## config.mk

```make
export PLATFORM = asap7
export DESIGN_NAME = trace_replay_tx
export DESIGN_NICKNAME = d
export VERILOG_FILES = /design/src/rtl/trace_pkg.sv /design/src/rtl/trace_fifo.sv /design/src/rtl/trace_replay_tx.sv
export SDC_FILE = /design/constraint.sdc
export NUM_CORES = 1
export LEC_CHECK = 0
export BUFFER_PORTS_ARGS = -buffer_cell BUFx4_ASAP7_75t_R
export CELL_PAD_IN_SITES_DETAIL_PLACEMENT = 0
export CELL_PAD_IN_SITES_GLOBAL_PLACEMENT = 1
export CORE_MARGIN = 2
export CORE_UTILIZATION = 40
export CORNER = TC
export DETAILED_ROUTE_END_ITERATION = 10
export PLACE_DENSITY = 0.75
export SYNTH_ARGS = -nofsm -noshare
export SYNTH_HDL_FRONTEND = slang
export SYNTH_SLANG_ARGS = --single-unit
```

## constraint.sdc

```tcl
# times in ps, capacitances in fF
create_clock -name clk -period 560 [get_ports clk]
set_input_delay 112 -clock clk [delete_from_list [all_inputs] [get_ports clk]]
set_output_delay 112 -clock clk [all_outputs]
set_load 1 [all_outputs]
```

## src/rtl/trace_pkg.sv

```systemverilog
// rtl/trace_pkg.sv - shared types and default sizing for the trace replay transmitter
package trace_pkg;

  localparam int LENGTH_DEF = 32;
  localparam int DEPTH_DEF  = 8;
  localparam int SEQ_W_DEF  = 8;

  // Buffer index width for the default depth; the pointers carry one extra wrap bit.
  localparam int PTR_W = $clog2(DEPTH_DEF);

  typedef logic [LENGTH_DEF-1:0] trace_t;
  typedef logic [SEQ_W_DEF-1:0]  seq_t;

endpackage

```

## src/rtl/trace_fifo.sv

```systemverilog
// rtl/trace_fifo.sv - tagged sample buffer with registered head and synchronous flush
module trace_fifo #(
  parameter int WIDTH = 40,
  parameter int DEPTH = 8
) (
  input  logic                     clk,
  input  logic                     rst_l,
  input  logic                     flush,
  input  logic                     push,
  input  logic [WIDTH-1:0]         wr_data,
  input  logic                     pop,
  output logic [WIDTH-1:0]         rd_data,
  output logic                     rd_valid,
  output logic                     full,
  output logic [$clog2(DEPTH):0]   level
);

  localparam int AW = $clog2(DEPTH);
  localparam logic [AW:0] PTR_ONE  = (AW+1)'(1);
  localparam logic [AW:0] LVL_FULL = (AW+1)'(DEPTH);

  logic [AW:0]      wr_ptr_q, wr_ptr_d;
  logic [AW:0]      rd_ptr_q, rd_ptr_d;
  logic [WIDTH-1:0] head_q, head_d;
  logic [WIDTH-1:0] mem_q [DEPTH];

  assign level    = wr_ptr_q - rd_ptr_q;
  assign full     = (level == LVL_FULL);
  assign rd_valid = (wr_ptr_q != rd_ptr_q);
  assign rd_data  = head_q;

  // Pointer advance and next-head selection; the head register is preloaded with the
  // entry that will be at the front next cycle, taking the incoming word when it lands there.
  always_comb begin
    wr_ptr_d = wr_ptr_q;
    rd_ptr_d = rd_ptr_q;
    head_d   = head_q;
    if (flush) begin
      wr_ptr_d = '0;
      rd_ptr_d = '0;
    end else begin
      if (push) wr_ptr_d = wr_ptr_q + PTR_ONE;
      if (pop)  rd_ptr_d = rd_ptr_q + PTR_ONE;
      if (wr_ptr_d != rd_ptr_d) begin
        if (push && (rd_ptr_d == wr_ptr_q)) head_d = wr_data;
        else                                head_d = mem_q[rd_ptr_d[AW-1:0]];
      end
    end
  end

  // Storage array: written on accepted pushes only, never reset.
  always_ff @(posedge clk) begin
    if (push && !flush) mem_q[wr_ptr_q[AW-1:0]] <= wr_data;
  end

  // Pointers and head register; the head holds its last value while empty.
  always_ff @(posedge clk or negedge rst_l) begin
    if (!rst_l) begin
      wr_ptr_q <= '0;
      rd_ptr_q <= '0;
      head_q   <= '0;
    end else begin
      wr_ptr_q <= wr_ptr_d;
      rd_ptr_q <= rd_ptr_d;
      head_q   <= head_d;
    end
  end

endmodule

```

## src/rtl/trace_replay_tx.sv

```systemverilog
// rtl/trace_replay_tx.sv - buffered, tagged trace sample transmitter with drop flag and error injection
module trace_replay_tx
  import trace_pkg::*;
#(
  parameter int LENGTH = LENGTH_DEF,
  parameter int DEPTH  = DEPTH_DEF,
  parameter int SEQ_W  = SEQ_W_DEF
) (
  input  logic                   clk,
  input  logic                   rst_l,
  input  logic                   in_valid,
  input  logic [LENGTH-1:0]      in_data,
  input  logic                   flush,
  input  logic                   inject_err,
  output logic                   out_valid,
  input  logic                   out_ready,
  output logic [LENGTH-1:0]      out_data,
  output logic [SEQ_W-1:0]       out_seq,
  output logic                   overflow,
  output logic [$clog2(DEPTH):0] level
);

  logic                    push, pop, full, fifo_valid;
  logic [SEQ_W+LENGTH-1:0] head;
  logic [SEQ_W-1:0]        tag_q, tag_d;
  logic                    overflow_q, overflow_d;
  logic                    armed_q, armed_d;

  // A full buffer still accepts a sample when the head leaves in the same cycle.
  assign pop  = fifo_valid && out_ready;
  assign push = in_valid && (!full || pop);

  trace_fifo #(
    .WIDTH (SEQ_W + LENGTH),
    .DEPTH (DEPTH)
  ) u_fifo (
    .clk      (clk),
    .rst_l    (rst_l),
    .flush    (flush),
    .push     (push),
    .wr_data  ({tag_q, in_data}),
    .pop      (pop),
    .rd_data  (head),
    .rd_valid (fifo_valid),
    .full     (full),
    .level    (level)
  );

  assign out_valid = fifo_valid;
  assign out_seq   = head[LENGTH +: SEQ_W];
  assign out_data  = head[LENGTH-1:0] ^ {{(LENGTH-1){1'b0}}, armed_q & fifo_valid};
  assign overflow  = overflow_q;

  // Tag counter, sticky drop flag and one-shot corruption arm; flush overrides everything.
  always_comb begin
    tag_d      = tag_q;
    overflow_d = overflow_q;
    armed_d    = armed_q;
    if (flush) begin
      tag_d      = '0;
      overflow_d = 1'b0;
      armed_d    = 1'b0;
    end else begin
      if (push) tag_d = tag_q + SEQ_W'(1);
      if (in_valid && !push) overflow_d = 1'b1;
      if (armed_q && pop)  armed_d = 1'b0;
      else if (inject_err) armed_d = 1'b1;
    end
  end

  // Control state registers.
  always_ff @(posedge clk or negedge rst_l) begin
    if (!rst_l) begin
      tag_q      <= '0;
      overflow_q <= 1'b0;
      armed_q    <= 1'b0;
    end else begin
      tag_q      <= tag_d;
      overflow_q <= overflow_d;
      armed_q    <= armed_d;
    end
  end

endmodule

```

## After elaboration in Yosys (flattened, before gate mapping)

Memories as Yosys holds them, arrays and structs flattened.
Index checks and enable logic that the tools add are counted.

- Output and inout port bits: 46
- Bits in read-only memories: 0
- Bits in writable memories: 320
- Register bits after elaboration: 58
- Logic and storage cells: 48
- Memories kept: 1
- Input bits: 38
- Bits in latches: 0

- Equality and inequality tests: 4
- Multipliers: 0
- Reduce and logical (&&, ||, !) cells: 14
- Add/subtract/negate cells: 4
- Shift operators: 0
- Bitwise operators: 3
- Muxes and demuxes: 16
- Magnitude comparators: 0
- Div/mod/pow operators: 0

Memory list:

| memory | depth | bits a word | rd ports | clocked after Yosys merged registers in | wr ports | line | text |
|---|---|---|---|---|---|---|---|
| u_fifo.mem_q | 8 | 40 | 1 | 0 | 1 | trace_fifo.sv:25 | `logic [WIDTH-1:0] mem_q [DEPTH];` |

Operators by type and width:

| kind | number |
|---|---|
| 40-bit 2-to-1 mux | 1 |
| 32-bit by 1-bit bitwise XOR with 32-bit output | 1 |
| 4-bit 2-to-1 mux | 6 |
| 8-bit 2-to-1 mux | 2 |
| 4-bit by 1-bit adder with 4-bit output (second input constant) | 2 |
| 8-bit by 1-bit adder with 8-bit output (second input constant) | 1 |
| 4-bit != test | 2 |
| 1-bit 2-to-1 mux | 7 |
| 1-bit logical AND | 6 |
| 4-bit == test | 1 |
| 4-bit == test (second input constant) | 1 |
| 2-bit nonzero test | 2 |
| 4-bit subtractor | 1 |
| 1-bit logical NOT | 3 |
| 3-bit nonzero test | 1 |
| 2-bit AND reduction | 1 |
| 1-bit bitwise AND | 1 |
| 1-bit logical OR | 1 |
| 1-bit NOT | 1 |

## Logic depth before layout (Yosys ltp)

- Depth in word-level cells: 9
- Mapped depth: 14
- Gate-level depth less buffers: 12

## Modules after synthesis

A second synthesis with hierarchy kept.

- Cells, all modules: 2349
- Area, all modules: 298.088 um^2

By module, submodules not included:

| module | area each (um^2) | cells an instance | times used | sequential area each (um^2) |
|---|---|---|---|---|
| trace_fifo | 289.719 | 2289 | 1 | 111.508 |
| trace_replay_tx | 8.369 | 60 | 1 | 3.791 |

## Worst setup path before layout

No wires, ideal clock.

- Kind: reg2reg
- From: reg u_fifo.rd_ptr_q[0]
- To: mem u_fifo.mem_q[2][33]
- Path buffers: 3
- Setup time: 21.0 ps
- Required time: 539.0 ps
- Slack: 96.1 ps
- Period minus slack after synthesis: 463.9 ps
- Cell stages (with the launch flop): 15
- Data arrival time: 442.9 ps
- Path through: DFFASRHQNx1 > INVx1 > NAND2x1 > FAx1 > INVx1 > OR5x1 > OA21x2 > OA21x2 > OA21x2 > BUFx2 > AND4x1 > BUFx2 > BUFx2 > AND2x2 > AOI21x1

- Cells in the longest elaborated chain, start to end: 8
- Elaborated cells between the ends (all ways): 10
- Those cells by class: add/sub (1); eq/ne (2); mux (2); reduce/logical (5)

RTL lines:

| element | line | text |
|---|---|---|
| start: declaration | trace_fifo.sv:23 | `logic [AW:0] rd_ptr_q, rd_ptr_d;` |
| start signal: assignment | trace_fifo.sv:64 | `rd_ptr_q <= rd_ptr_d;` |
| 4-bit subtractor | trace_fifo.sv:27 | `assign level = wr_ptr_q - rd_ptr_q;` |
| 4-bit == test | trace_fifo.sv:28 | `assign full = (level == LVL_FULL);` |
| 1-bit logical NOT | trace_replay_tx.sv:31 | `assign push = in_valid && (!full \|\| pop);` |
| 1-bit logical OR * | trace_replay_tx.sv:31 |  |
| 1-bit logical AND * | trace_replay_tx.sv:31 |  |
| 1-bit logical AND * | trace_fifo.sv:53 | `if (push && !flush) mem_q[wr_ptr_q[AW-1:0]] <= wr_data;` |
| 1-bit 2-to-1 mux * | trace_fifo.sv:53 |  |
| 1-bit 2-to-1 mux (implied by the code) * | trace_fifo.sv:53 |  |
| end: declaration | trace_fifo.sv:25 |  |

Every way passes the cells marked *; elsewhere a longest branch is shown, timed or not.

## Final worst setup path

- From: reg u_fifo.rd_ptr_q[2]
- To: reg u_fifo.head_q[12] (netlist: u_fifo.rd_data[12])

- Cells in the longest elaborated chain, start to end: 9
- Elaborated cells between the ends (all ways): 18
- Those cells by class: add/sub (2); eq/ne (4); mux (5); reduce/logical (6); memory (1)

RTL lines:

| element | line | text |
|---|---|---|
| 4-bit subtractor | trace_fifo.sv:27 |  |
| 4-bit == test | trace_fifo.sv:28 |  |
| 1-bit logical NOT | trace_replay_tx.sv:31 |  |
| 1-bit logical OR | trace_replay_tx.sv:31 |  |
| 1-bit logical AND | trace_replay_tx.sv:31 |  |
| 4-bit 2-to-1 mux | trace_fifo.sv:42 | `if (push) wr_ptr_d = wr_ptr_q + PTR_ONE;` |
| 4-bit 2-to-1 mux | trace_fifo.sv:38 | `if (flush) begin` |
| 4-bit != test | trace_fifo.sv:44 | `if (wr_ptr_d != rd_ptr_d) begin` |
| 2-bit AND reduction (no line) | - |  |
| end signal: assignment | trace_fifo.sv:61 | `head_q <= '0;` |
| end signal: assignment | trace_fifo.sv:65 | `head_q <= head_d;` |
| end: declaration | trace_fifo.sv:24 | `logic [WIDTH-1:0] head_q, head_d;` |

Several ways; a longest one is shown, not always the timed one. The select of a mux whose other input is x is not followed.
A chain may end at the register's enable or synchronous reset.

==> results_dict.tcl <==
set metrics [dict create \
    cts_buffers 23 \
    setup_viol 0 \
    cts_resized 0 \
    p_int_mw 1.92 \
    place_ws_ps 48.4 \
    vias 17400 \
    seqPwrFrac_pct 45.6 \
    max_freq_mhz 1840 \
    p_sw_mw 0.798 \
    rsz0062_at_grt "false" \
    sw_frac_of_total_pct 29.3 \
    drt-initial-drc-count 505 \
    pin_count 84 \
    synth.avg_cell_area_um2 0.135 \
    mostFrequentLayoutCells "DFFHQNx1 (320), AO21x1 (292), NOR2x1 (263), AND2x2 (238), AO221x1 (160)" \
    core_um2 661 \
    ys_types 37 \
    gp_congestion 0.545 \
    cp.required_ps 632 \
    grt_pass1_vias 15600 \
    synth-seq-area-share_pct 43.1 \
    pwr-share-clk_pct 23.8 \
    fin_crit_ps 543 \
    maxCapViolCount 0 \
    routed_via_density 7.91 \
    clock_path_buffers 3 \
    comb_power_share_pct 30.6 \
    cts.sinks 378 \
    area_delta_synth_final_pct 5.37 \
    grt_overflow 0 \
    finalCritPeriodShare_pct 96.9 \
    row_count 95 \
    ir_worst_vdd_v 0.00298 \
    post-route-drc-count 0 \
    grt_max_degree 161 \
    die_h_um 29.9 \
    drive_gt1_share_pct 26.8 \
    clock_latency_ps 95 \
    synthArstFlopShare_pct 15.3 \
    p_leak_nw 242 \
    slew_headroom_pct 44.9 \
    routed_wl_um 6010 \
    crit_arrival_ps 615 \
    setup_ws_ps 17.3 \
    ctsHoldBuffers 0 \
    finalHoldViolations 0 \
    worst_pin_slew_ps 176 \
    root_buffer "BUFx8" \
    final_common_cell "DFFHQNx1" \
    wl_per_cell_um 2.74 \
    crit_fanout 90 \
    slew_violations 0 \
    hp-class "input pin to asynchronous set/reset pin" \
    path_clk_slew_ps 18 \
    cts_tree "built" \
    grt_usage_pct 7.80 \
    synth_area_um2 267 \
    synthCells 1981 \
    antennaDiodeCount 0 \
    fp.dieW_um 29.9 \
    yosys_warnings 1 \
    fin_nets 1979 \
    grt_pass1_wl_um 9060 \
    fp.dieArea_um2 891 \
    start_kind "flop" \
    io_buffers 83 \
    cts_setup_buffers 0 \
    synth-main-ff-cell "DFFHQNx1" \
    synth_seq_cells 378 \
    end_kind "flop" \
    criticalPathCategory "flop to flop" \
    firstDrtPassIters 4 \
    drtAntennaViolNets 0 \
    p_per_area_nw_per_um2 9660 \
    initial_utilization_pct 40.5 \
    status "complete, no violations" \
    dp_hpwl_um 3590 \
    skew_ps 9.49 \
    fin_setup_tns_ps 0 \
    h-tree-depth 1 \
]
## worst max-delay path, stage by stage (launching register included)
cell and delay (ps):
DFFASRHQNx1 99, XNOR2x1 39, AND4x2 63, INVx4 17, AO21x2 36, BUFx6f 36
BUFx24 57, AO221x1 46, AND4x1 21, NAND2x1 11, AO21x1 23, OA22x2 23
## metrics by stage
step	cells	util, %	hold WS [ps]	instance area (um^2)	total power [mW]
2_1_floorplan	2038	-	50.6	270	1.98
3_3_place_gp	2152	41.1	51.5	271	2.09
3_5_place_dp	2152	41.1	52.2	271	2.10
6_report	2194	42.6	43.5	282	2.72
4_1_cts	2193	42.6	43.8	281	2.73
5_1_grt	2194	42.6	45.4	282	2.80
## sequential cells by signal, summed over array words and instances (netlist names)
register and count:
armed_q 1, overflow 1, tag_q 8, u_fifo.mem_q 320, u_fifo.rd_data 40, u_fifo.rd_ptr_q 4, u_fifo.wr_ptr_q 4
## synth_stat cells, types with 39 or more instances
master	count	share of area (%)
AND2x2	238	7.8
AND4x1	39	1.5
AO21x1	293	9.6
AO221x1	160	8.7
AOI21x1	67	2.9
BUFx2	219	6.0
DFFASRHQNx1	58	8.2
DFFHQNx1	320	35
INVx1	54	0.88
NAND2x1	49	1.6
NOR2x1	263	8.6
OR2x2	39	1.3
## logic make-up (layout without fill, tap and decap cells)
group,Yosys count,count (layout),share of synthesized area [%]
other cells,1,58,0.0164
flops,378,378,43.1
buf+inv,303,221,8.01
fa+ha+maj,1,1,0.0763
xor+xnor,18,18,1.10
simple gates,687,687,22.9
compound gates,593,593,24.8
## routing by layer
layer	global-route usage, %	routed length (um)
M6	0	0
M7	0	0
M5	1.16	139
M2	18.9	2460
M3	15.9	2880
M4	1.88	525
## area by class of cell
| type | count | area, um^2 |
|---|---|---|
| inverter | 55 | 2.45 |
| clock inverter | 9 | 1.12 |
| multi-input combinational | 1299 | 131 |
| tap | 238 | 6.94 |
| fill | 3160 | 379 |
| timing repair buffer | 125 | 13.8 |
| clock buffer | 32 | 8.97 |
| tie | 58 | 2.54 |
| sequential | 378 | 115 |
## worst paths after layout
| path | startpoint | endpoint | slack [ps] | depth (start not counted) |
|---|---|---|---|---|
| worst max-delay path | u_fifo.rd_ptr_q[2] | u_fifo.rd_data[12] | 17 | 11 |
| worst min-delay path | rst_l | armed_q | 43 | 1 |
| worst max register to register | u_fifo.rd_ptr_q[2] | u_fifo.rd_data[12] | 17 | 11 |
| worst min register to register | u_fifo.mem_q[1][34] | u_fifo.mem_q[1][34] | 52 | 1 |
| max in group asynchronous | rst_l | u_fifo.rd_data[19] | 464 | 1 |
| min in group clk | in_data[20] | u_fifo.mem_q[7][20] | 48 | 2 |
## power groups by stage
| stage | Clock (mW) | Sequential (mW) | Combinational (mW) |
|---|---|---|---|
| finish | 0.648 | 1.24 | 0.833 |
| global route | 0.678 | 1.25 | 0.878 |
| CTS | 0.656 | 1.24 | 0.834 |
| detailed placement | 0 | 1.27 | 0.831 |
| global placement | 0 | 1.26 | 0.826 |
| floorplan | 0 | 1.25 | 0.729 |
Power figures use the tool's default switching activity.
